## config.mk

```make
export PLATFORM = asap7
export DESIGN_NAME = program_loader_flat
export DESIGN_NICKNAME = d
export VERILOG_FILES = /design/src/rtl/program_loader_if.sv /design/src/rtl/program_loader.sv /design/src/flat_wrapper.sv
export SDC_FILE = /design/constraint.sdc
export NUM_CORES = 1
export LEC_CHECK = 0
export BUFFER_PORTS_ARGS = -buffer_cell BUFx2_ASAP7_75t_R
export CAP_MARGIN = 20
export CELL_PAD_IN_SITES_DETAIL_PLACEMENT = 2
export CELL_PAD_IN_SITES_GLOBAL_PLACEMENT = 2
export CORE_MARGIN = 3
export CORE_UTILIZATION = 35
export CORNER = BC
export DETAILED_ROUTE_END_ITERATION = 7
export GPL_ROUTABILITY_DRIVEN = 0
export GPL_TIMING_DRIVEN = 0
export MAX_ROUTING_LAYER = M5
export PLACE_DENSITY = 0.82
export SETUP_SLACK_MARGIN = 5.0
export SYNTH_ARGS = -nofsm -noshare
export SYNTH_HDL_FRONTEND = slang
export SYNTH_SLANG_ARGS = --single-unit
```

## constraint.sdc

```tcl
# times in ps, capacitances in fF
create_clock -name clk -period 240 [get_ports clk]
set_clock_uncertainty 15 [all_clocks]
set_input_delay 0 -clock clk [delete_from_list [all_inputs] [get_ports clk]]
set_output_delay 0 -clock clk [all_outputs]
set_load 5 [all_outputs]
```

## src/rtl/program_loader_if.sv

```systemverilog
// Byte-stream and program-memory write bundle for program_loader.
// slave: loader side; master: byte source / memory / CPU-control side.
interface program_loader_if #(
  parameter int DATA_WIDTH = 32
);
  logic                  Start;
  logic [7:0]            ByteIn;
  logic                  ByteValid;
  logic                  ByteReady;
  logic                  MemWrite;
  logic [DATA_WIDTH-1:0] WriteAddress;
  logic [DATA_WIDTH-1:0] WriteData;
  logic                  Busy;
  logic                  Done;
  logic                  Error;

  modport slave (
    input  Start, ByteIn, ByteValid,
    output ByteReady, MemWrite,
    output WriteAddress, WriteData,
    output Busy, Done, Error
  );

  modport master (
    output Start, ByteIn, ByteValid,
    input  ByteReady, MemWrite,
    input  WriteAddress, WriteData,
    input  Busy, Done, Error
  );
endinterface

```

## src/rtl/program_loader.sv

```systemverilog
// Serial program loader: header byte N, then N big-endian 32-bit words.
// Ports: clk, reset (async, active-low), bus (program_loader_if.slave).
module program_loader #(
  parameter int MEMORY_DEPTH = 32,
  parameter int DATA_WIDTH   = 32
) (
  input logic              clk,
  input logic              reset,
  program_loader_if.slave  bus
);
  localparam int IW = $clog2(MEMORY_DEPTH) + 1;
  localparam logic [8:0] MAXN = 9'(MEMORY_DEPTH);

  typedef enum logic [2:0] {
    IDLE,
    HEADER,
    COLLECT,
    WRITE,
    DONE,
    ERROR
  } state_t;

  state_t                state;
  logic [IW-1:0]         idx;
  logic [IW-1:0]         n;
  logic [1:0]            cnt;
  logic [31:0]           word;
  logic                  mw;
  logic [DATA_WIDTH-1:0] waddr;
  logic [DATA_WIDTH-1:0] wdata;
  logic [IW-1:0]         idx_nxt;
  logic                  take;
  logic                  ready;

  assign idx_nxt = idx + 1'b1;
  assign ready   = (state == HEADER) || (state == COLLECT);
  assign take    = ready && bus.ByteValid;

  always_ff @(posedge clk or negedge reset) begin
    if (!reset) begin
      state <= IDLE;
      idx   <= '0;
      n     <= '0;
      cnt   <= '0;
      word  <= '0;
      mw    <= 1'b0;
      waddr <= '0;
      wdata <= '0;
    end else begin
      mw <= 1'b0;
      unique case (state)
        IDLE, DONE, ERROR: begin
          if (bus.Start) begin
            state <= HEADER;
            idx   <= '0;
            cnt   <= '0;
            word  <= '0;
          end
        end
        HEADER: begin
          if (take) begin
            if (bus.ByteIn == 8'd0 ||
                {1'b0, bus.ByteIn} > MAXN) begin
              state <= ERROR;
            end else begin
              n     <= IW'(bus.ByteIn);
              state <= COLLECT;
            end
          end
        end
        COLLECT: begin
          if (take) begin
            word <= {word[23:0], bus.ByteIn};
            cnt  <= cnt + 2'd1;
            if (cnt == 2'd3) state <= WRITE;
          end
        end
        WRITE: begin
          // strobe and bus are registered, so the pulse
          // lands in the cycle after WRITE
          mw    <= 1'b1;
          waddr <= DATA_WIDTH'({idx, 2'b00});
          wdata <= DATA_WIDTH'(word);
          idx   <= idx_nxt;
          state <= (idx_nxt == n) ? DONE : COLLECT;
        end
        default: state <= IDLE;
      endcase
    end
  end

  assign bus.ByteReady    = ready;
  assign bus.MemWrite     = mw;
  assign bus.WriteAddress = waddr;
  assign bus.WriteData    = wdata;
  assign bus.Busy  = (state == HEADER) || (state == COLLECT) ||
                     (state == WRITE);
  assign bus.Done  = (state == DONE);
  assign bus.Error = (state == ERROR);
endmodule

```

## src/flat_wrapper.sv

```systemverilog
// flat-port wrapper written by rule: the top's interface ports become plain ports
module program_loader_flat 
#(
  parameter int MEMORY_DEPTH = 32,
  parameter int DATA_WIDTH   = 32
)
  (clk, reset, bus_Start, bus_ByteIn, bus_ByteValid, bus_ByteReady, bus_MemWrite, bus_WriteAddress, bus_WriteData, bus_Busy, bus_Done, bus_Error);
  program_loader_if #(.DATA_WIDTH(DATA_WIDTH)) bus_i ();
  input logic clk;
  input logic reset;
  input wire logic [$bits(bus_i.Start)-1:0] bus_Start;
  input wire logic [$bits(bus_i.ByteIn)-1:0] bus_ByteIn;
  input wire logic [$bits(bus_i.ByteValid)-1:0] bus_ByteValid;
  output wire logic [$bits(bus_i.ByteReady)-1:0] bus_ByteReady;
  output wire logic [$bits(bus_i.MemWrite)-1:0] bus_MemWrite;
  output wire logic [$bits(bus_i.WriteAddress)-1:0] bus_WriteAddress;
  output wire logic [$bits(bus_i.WriteData)-1:0] bus_WriteData;
  output wire logic [$bits(bus_i.Busy)-1:0] bus_Busy;
  output wire logic [$bits(bus_i.Done)-1:0] bus_Done;
  output wire logic [$bits(bus_i.Error)-1:0] bus_Error;
  assign bus_i.Start = bus_Start;
  assign bus_i.ByteIn = bus_ByteIn;
  assign bus_i.ByteValid = bus_ByteValid;
  assign bus_ByteReady = bus_i.ByteReady;
  assign bus_MemWrite = bus_i.MemWrite;
  assign bus_WriteAddress = bus_i.WriteAddress;
  assign bus_WriteData = bus_i.WriteData;
  assign bus_Busy = bus_i.Busy;
  assign bus_Done = bus_i.Done;
  assign bus_Error = bus_i.Error;
  program_loader #(.MEMORY_DEPTH(MEMORY_DEPTH), .DATA_WIDTH(DATA_WIDTH)) u_core (.clk(clk), .reset(reset), .bus(bus_i));
endmodule
```

==> impl_results.md, run 1 <==
- Via density: 5.785
- DR DRC count: 0
- Nets: 642
- Ports: 81
- Clk buf depth: 2
- DP HPWL: 1.135 mm
- Sw Share: 0.4232
- Post-synthesis sequential area ratio: 0.5492
- Placement Rows: 47
- Max_cap viols: 0
- Kind of critical path: reg2reg
- TritonCTS Buffers: 9
- Hold slack: 4.001 ps
- Outcome: finished, final reports clean
- Total Wirelength: 1.505 mm
- Fin. max-slew vios: 0
- CP Max Fanout: 6
- Least-Margin Pin Slew: 60.04 ps
- Setup TNS: 0 ps
- Maximum vdd drop: 0.004782 V
- Die X: 19.17 um
- CP Launch Type: flop
- Crit. End Element: flop
- Net Sw Power: 0.9614 mW
- Final Cycle Share: 0.9428
- Final Cell Area: 79.45 um^2
- Reg clk slew, reported paths: 22 ps
- Worst slew margin: 0.8124
- Pin count of the biggest net entering global routing: 39
- Unrepaired setup endpoints after global routing: false
- I/O Buffers: 54
- Die Ht: 19.17 um
- PwrDens: 28600 nW/um^2
- Count leader, synth: DFFASRHQNx1
- Seq pwr share: 0.333
- Total power: 2.272 mW
- Register bit total from synthesis: 88
- Post-CTS resize count: 0
- DIE AREA: 367.6 um^2
- CP Data Arrival Time: 248 ps
- Fmax: 4420 MHz
- Setup violators final: 0
- Total grt overflow: 0
- Area share of the largest cell type after synthesis: 0.5492
- Synth cell types: 30
- Final min period: 226.3 ps
- Ranking of synthesized cells by area: DFFASRHQNx1 55%, OA21x2 8.1%, NAND2x1 6.0%
- CTS sink cnt: 88
- # hold bufs at CTS: 62
- Commonest cells in the netlist: 88 x DFFASRHQNx1, 49 x INVx1, 48 x OA21x2
- Number of global-route vias before repair: 4245
- Clk pwr share: 0.156
- Async set-or-reset flop fraction in the synthesized netlist: 1.000
- Worst Path Required: 262 ps
- DR iter-0 viols: 140
- H-tree Lvls: 3
- Post-Place Worst Slack: 17.36 ps
- Synth Instances: 389
- First-pass DRT Iterations: 4
- Top FF cell, synth: DFFASRHQNx1
- Yosys synthesis warning count: 1
- Average wire per cell in the routed design: 2.064 um
- Synth-to-Final Area Change: 30.80%
- Area after DPL: 72.96 um^2
- First-pass GRT wire length: 2.359 mm
- Antenna Violating Nets Remaining: 0
- Combinational share of power: 0.511
- Worst hold path type: in2reg
- Clk root buf: BUFx4
- Vias: 4217
- CTS tree: built
- Fillers: 1130
- Overall routing resource usage: 0.06588
- Cell-internal power: 1.310 mW
- Average cell area after synthesis: 0.1561 um^2
- Starting density of the core: 0.3648
- Ant diodes: 0
- Fin. Hold Viols: 0
- Synth area leader: DFFASRHQNx1
- Core box area: 166.5 um^2
- Lkg Pwr: 36.86 nW
- Synth Cell Area: 60.74 um^2
- Final setup margin: 13.73 ps
- Postcts setup bufs: 0
- Fraction of layout instances using a drive strength above 1: 0.3953
- Skew-Pair Late Insertion Delay: 51 ps
==> metal layers <==
metal / track usage / wire length [um]
M7: - / 0
M5: 0.01359 / 40
M4: 0.02538 / 131
M6: - / 0
M2: 0.1006 / 560
M3: 0.1059 / 773
==> critical path, cell delays in order (launching register included) <==
cell	delay, ps
DFFASRHQNx1	61
OR5x1	48
XNOR2x1	19
OR3x1	26
OA33x2	32
OAI22x1	11
==> stage by stage <==
| step | instances | util |
|---|---|---|
| CTS | 729 | 0.4771 |
| global placement | 649 | 0.4343 |
| detailed placement | 651 | 0.4381 |
| floorplan | 501 | - |
| finish | 729 | 0.4771 |
| global route | 729 | 0.4771 |
==> power groups by stage <==
stage / logic, mW / registers, mW / clock network, mW
detailed placement: 1.13 / 0.773 / 0
CTS: 1.18 / 0.759 / 0.357
global placement: 1.12 / 0.770 / 0
finish: 1.16 / 0.757 / 0.353
floorplan: 0.872 / 0.760 / 0
global route: 1.22 / 0.766 / 0.375
==> worst paths after layout <==
path | startpoint | endpoint | slack (ps) | cells past startpoint
setup / recovery | u_core.idx[3] | u_core.state[2] | 14 | 5
hold / removal | bus_Start | u_core.idx[0] | 4 | 6
setup reg to reg | u_core.idx[3] | u_core.state[2] | 14 | 5
hold reg to reg | u_core.bus.WriteAddress[4] | u_core.bus.WriteAddress[4] | 25 | 1
min in group asynchronous | reset | u_core.word[30] | 7 | 7
max in group asynchronous | reset | u_core.bus.WriteData[20] | 175 | 7
==> cell usage in the layout, fill, tap and decap left out, drive strengths merged, types with 9 or more instances in the layout <==
master	Yosys	routed
TIELO	1	26
INV	51	56
OAI22	25	25
AND2	9	9
BUF	46	174
NAND2	43	43
DFFASRHQN	88	88
OA21	48	48
TIEHI	1	88
NOR2	14	14
AO21	19	19
==> area by class of cell <==
| type | instances | area [um^2] | share of cell area |
|---|---|---|---|
| sequential | 88 | 33.36 | 0.4199 |
| multi-input combinational | 202 | 21.43 | 0.2698 |
| timing repair buffer | 118 | 9.098 | 0.1145 |
| tie | 114 | 4.986 | 0.06276 |
| buffer | 46 | 3.601 | 0.04533 |
| tap | 94 | 2.741 | 0.03450 |
| inverter | 51 | 2.260 | 0.02845 |
| clock buffer | 10 | 1.152 | 0.01450 |
| clock inverter | 6 | 0.8165 | 0.01028 |
==> registers in the layout, indices dropped and copies added, names as in the netlist <==
signal	cells
u_core.bus.WriteData	32
u_core.word	32
u_core.bus.WriteAddress	6
u_core.idx	6
u_core.n	6
u_core.state	3
u_core.cnt	2
u_core.bus.MemWrite	1
==> kinds of logic after synthesis <==
logic type | Yosys count | share of synthesized area
compound gates | 104 | 0.1932
xor+xnor | 11 | 0.02952
buf+inv | 97 | 0.09650
flops | 88 | 0.5492
other cells | 2 | 0.001440
simple gates | 87 | 0.1301
No activity file was read; power rests on OpenSTA's default activity.
==> run 2, diff against run 1 <==
- GPL_TIMING_DRIVEN: 0 -> not set
- clock period: 240 -> 243 ps (I/O delays scaled with it)
==> run 2 against run 1 <==
Register-to-register slack better by 2 ps; die area stayed put; utilization is 1.9 points lower; power is 3.0% lower; global-route usage is 0.16 points higher; critical path type unchanged; flip-flop and latch count stayed put; highest routed layer unchanged; worst hold slack worse by 3.1 ps; non-clock buffer count is 33 lower; cell count is 4.5% lower.
==> impl_results.md, run 2 (synthesis gave the netlist of run 1 again) <==
- Synth-to-Final Area Change: 25.71% (was 30.80%)
- Post-CTS resize count: 0 (unchanged)
- Sw Share: 0.4255 (was 0.4232)
- DP HPWL: 1.089 mm (was 1.135 mm)
- Nets: 609 (was 642)
- Worst Path Required: 263 ps (was 262 ps)
- Clk root buf: BUFx4 (unchanged)
- Fillers: 1086 (was 1130)
- Vias: 4157 (was 4217)
- Total power: 2.203 mW (was 2.272 mW)
- Overall routing resource usage: 0.06746 (was 0.06588)
- M4 WL: 136 um (was 131 um)
- Max_cap viols: 0 (unchanged)
- Commonest cells after routing, fill and taps aside: 118 x BUFx2, 88 x DFFASRHQNx1, 88 x TIEHIx1 (was 151 x BUFx2, 88 x DFFASRHQNx1, 88 x TIEHIx1)
- Delay-heaviest family, CP: simple AND/OR/NAND/NOR gates (unchanged)
- Average wire per cell in the routed design: 2.270 um (was 2.064 um)
- CP Launch Point: u_core.idx[3] (unchanged)
- TritonCTS Buffers: 9 (unchanged)
- Die Ht: 19.17 um (unchanged)
- M3 wire len: 811 um (was 773 um)
- Clk pwr share: 0.147 (was 0.156)
- Total Wirelength: 1.580 mm (was 1.505 mm)
- Maximum vdd drop: 0.004806 V (was 0.004782 V)
- Critical-path top delay cell: DFFASRHQNx1 (unchanged)
- I/O Buffers: 54 (unchanged)
- Worst path buffer plus inverter count: 0 (unchanged)
- Ports: 81 (unchanged)
- First-pass DRT Iterations: 2 (was 4)
- Die X: 19.17 um (unchanged)
- Unrepaired setup endpoints after global routing: false (unchanged)
- CP Max Fanout: 6 (unchanged)
- Total grt overflow: 0 (unchanged)
- Least-Margin Pin Slew: 91.50 ps (was 60.04 ps)
- Worst hold path type: in2async (was in2reg)
- Clk buf depth: 2 (unchanged)
- Number of global-route vias before repair: 4160 (was 4245)
- M2 Wirelength: 573 um (was 560 um)
- DIE AREA: 367.6 um^2 (unchanged)
- CTS sink cnt: 88 (unchanged)
- PwrDens: 28850 nW/um^2 (was 28600 nW/um^2)
- Via density: 5.973 (was 5.785)
- Fraction of layout instances using a drive strength above 1: 0.3621 (was 0.3953)
- Combinational share of power: 0.513 (was 0.511)
- Setup TNS: 0 ps (unchanged)
- Cell-internal power: 1.266 mW (was 1.310 mW)
- Final Cycle Share: 0.9339 (was 0.9428)
- Starting density of the core: 0.3648 (unchanged)
- Ant diodes: 0 (unchanged)
- Core box area: 166.5 um^2 (unchanged)
- CTS tree: built (unchanged)
- Reg clk slew, reported paths: 22 ps (about the same)
- Crit. End Element: flop (unchanged)
- Final min period: 226.9 ps (was 226.3 ps)
- Fmax: 4407 MHz (was 4420 MHz)
- Kind of critical path: reg2reg (unchanged)
- First-pass GRT wire length: 2.375 mm (was 2.359 mm)
- Net Sw Power: 0.9374 mW (was 0.9614 mW)
- Fin. max-slew vios: 0 (unchanged)
- R2R cell count: 5 (unchanged)
- Lkg Pwr: 34.09 nW (was 36.86 nW)
- Worst path depth: 5 (unchanged)
- FF-to-FF Start: u_core.idx[3] (unchanged)
- Skew-Pair Late Insertion Delay: 50 ps (was 51 ps)
- Placement Rows: 47 (unchanged)
- CP Launch Type: flop (unchanged)
- Largest stage delay on the critical path: 60 ps (was 61 ps)
- Pin count of the biggest net entering global routing: 43 (was 39)
- Critical path, cell by cell: OR5x1 -> XNOR2x1 -> OR3x1 -> OA33x2 -> OAI22x1 (unchanged)
- Outcome: finished, final reports clean (unchanged)
- Seq pwr share: 0.339 (was 0.333)
- Antenna Violating Nets Remaining: 0 (unchanged)
- Setup violators final: 0 (unchanged)
- DR iter-0 viols: 86 (was 140)
- Commonest non-fill, non-tap cell in the layout: BUFx2 (unchanged)
- Reg2Reg Setup Slack: 16 ps (was 14 ps)
- Worst slew margin: 0.7140 (was 0.8124)
- DR DRC count: 0 (unchanged)
- Fin. Hold Viols: 0 (unchanged)
- CP Data Arrival Time: 247 ps (was 248 ps)
- H-tree Lvls: 3 (unchanged)
-- run 2: final timing paths --
path,endpoint
max,u_core.state[2]
min,u_core.word[8]
max reg2reg,u_core.state[2]
min reg2reg,u_core.bus.WriteAddress[3]
max in group asynchronous,u_core.state[2]
min in group clk,u_core.word[6]
-- run 2: stage by stage --
stage | util | setup slack (ps) | hold WS [ps] | cell area (um^2) | cells
final | 0.4585 | 16.06 | 0.9176 | 76.36 | 696
after global placement | 0.4200 | 22.38 | 1.717 | 69.94 | 615
after global routing | 0.4585 | 12.16 | 4.029 | 76.36 | 696
after CTS | 0.4577 | 12.42 | 2.157 | 76.21 | 695
after floorplan | - | 33.62 | -31.90 | 65.64 | 501
after detailed placement | 0.4200 | 18.77 | 1.987 | 69.94 | 615
-- run 2: worst reg2reg max path, delay by kind of cell, from the launching register on --
kind,cells,stage delay (ps)
simple gates,2,76
flops,1,60
compound gates,2,44
xor+xnor,1,20
-- run 2: power by group through the flow --
stage / registers [mW] / logic (mW) / clock network, mW
after floorplan: 0.751 / 0.861 / 0
after global placement: 0.764 / 1.08 / 0
after detailed placement: 0.768 / 1.09 / 0
after CTS: 0.753 / 1.14 / 0.326
after global routing: 0.756 / 1.19 / 0.341
final: 0.747 / 1.13 / 0.325
-- run 2: layer usage --
| layer | global-route usage | vias up | share of wire |
|---|---|---|---|
| M7 | - | - | 0 |
| M6 | - | 0 | 0 |
| M5 | 0.01783 | 0 | 0.037 |
| M4 | 0.02198 | 53 | 0.086 |
| M3 | 0.1116 | 181 | 0.51 |
| M2 | 0.09958 | 2386 | 0.36 |
| M1 | - | 1537 | - |
-- run 2: area by class of cell --
type                    instances  area (um^2)  area share
clock inverters                 6       0.5103    0.006683
clock buffers                  10        1.094     0.01432
well taps                      94        2.741     0.03590
repair buffers                131        9.973      0.1306
tie cells                     114        4.986     0.06530
multi-input cells             202        21.43      0.2807
inverters                      51        2.260     0.02960
flip-flops and latches         88        33.36      0.4369
-- run 2: timing repair --
| item | in CTS | in global routing |
|---|---|---|
| setup endpoints to repair | 0 | 1 |
| setup buffers | 0 | 1 |
| hold buffers | 64 | 0 |
| endpoints found under the hold margin | 109 | 0 |
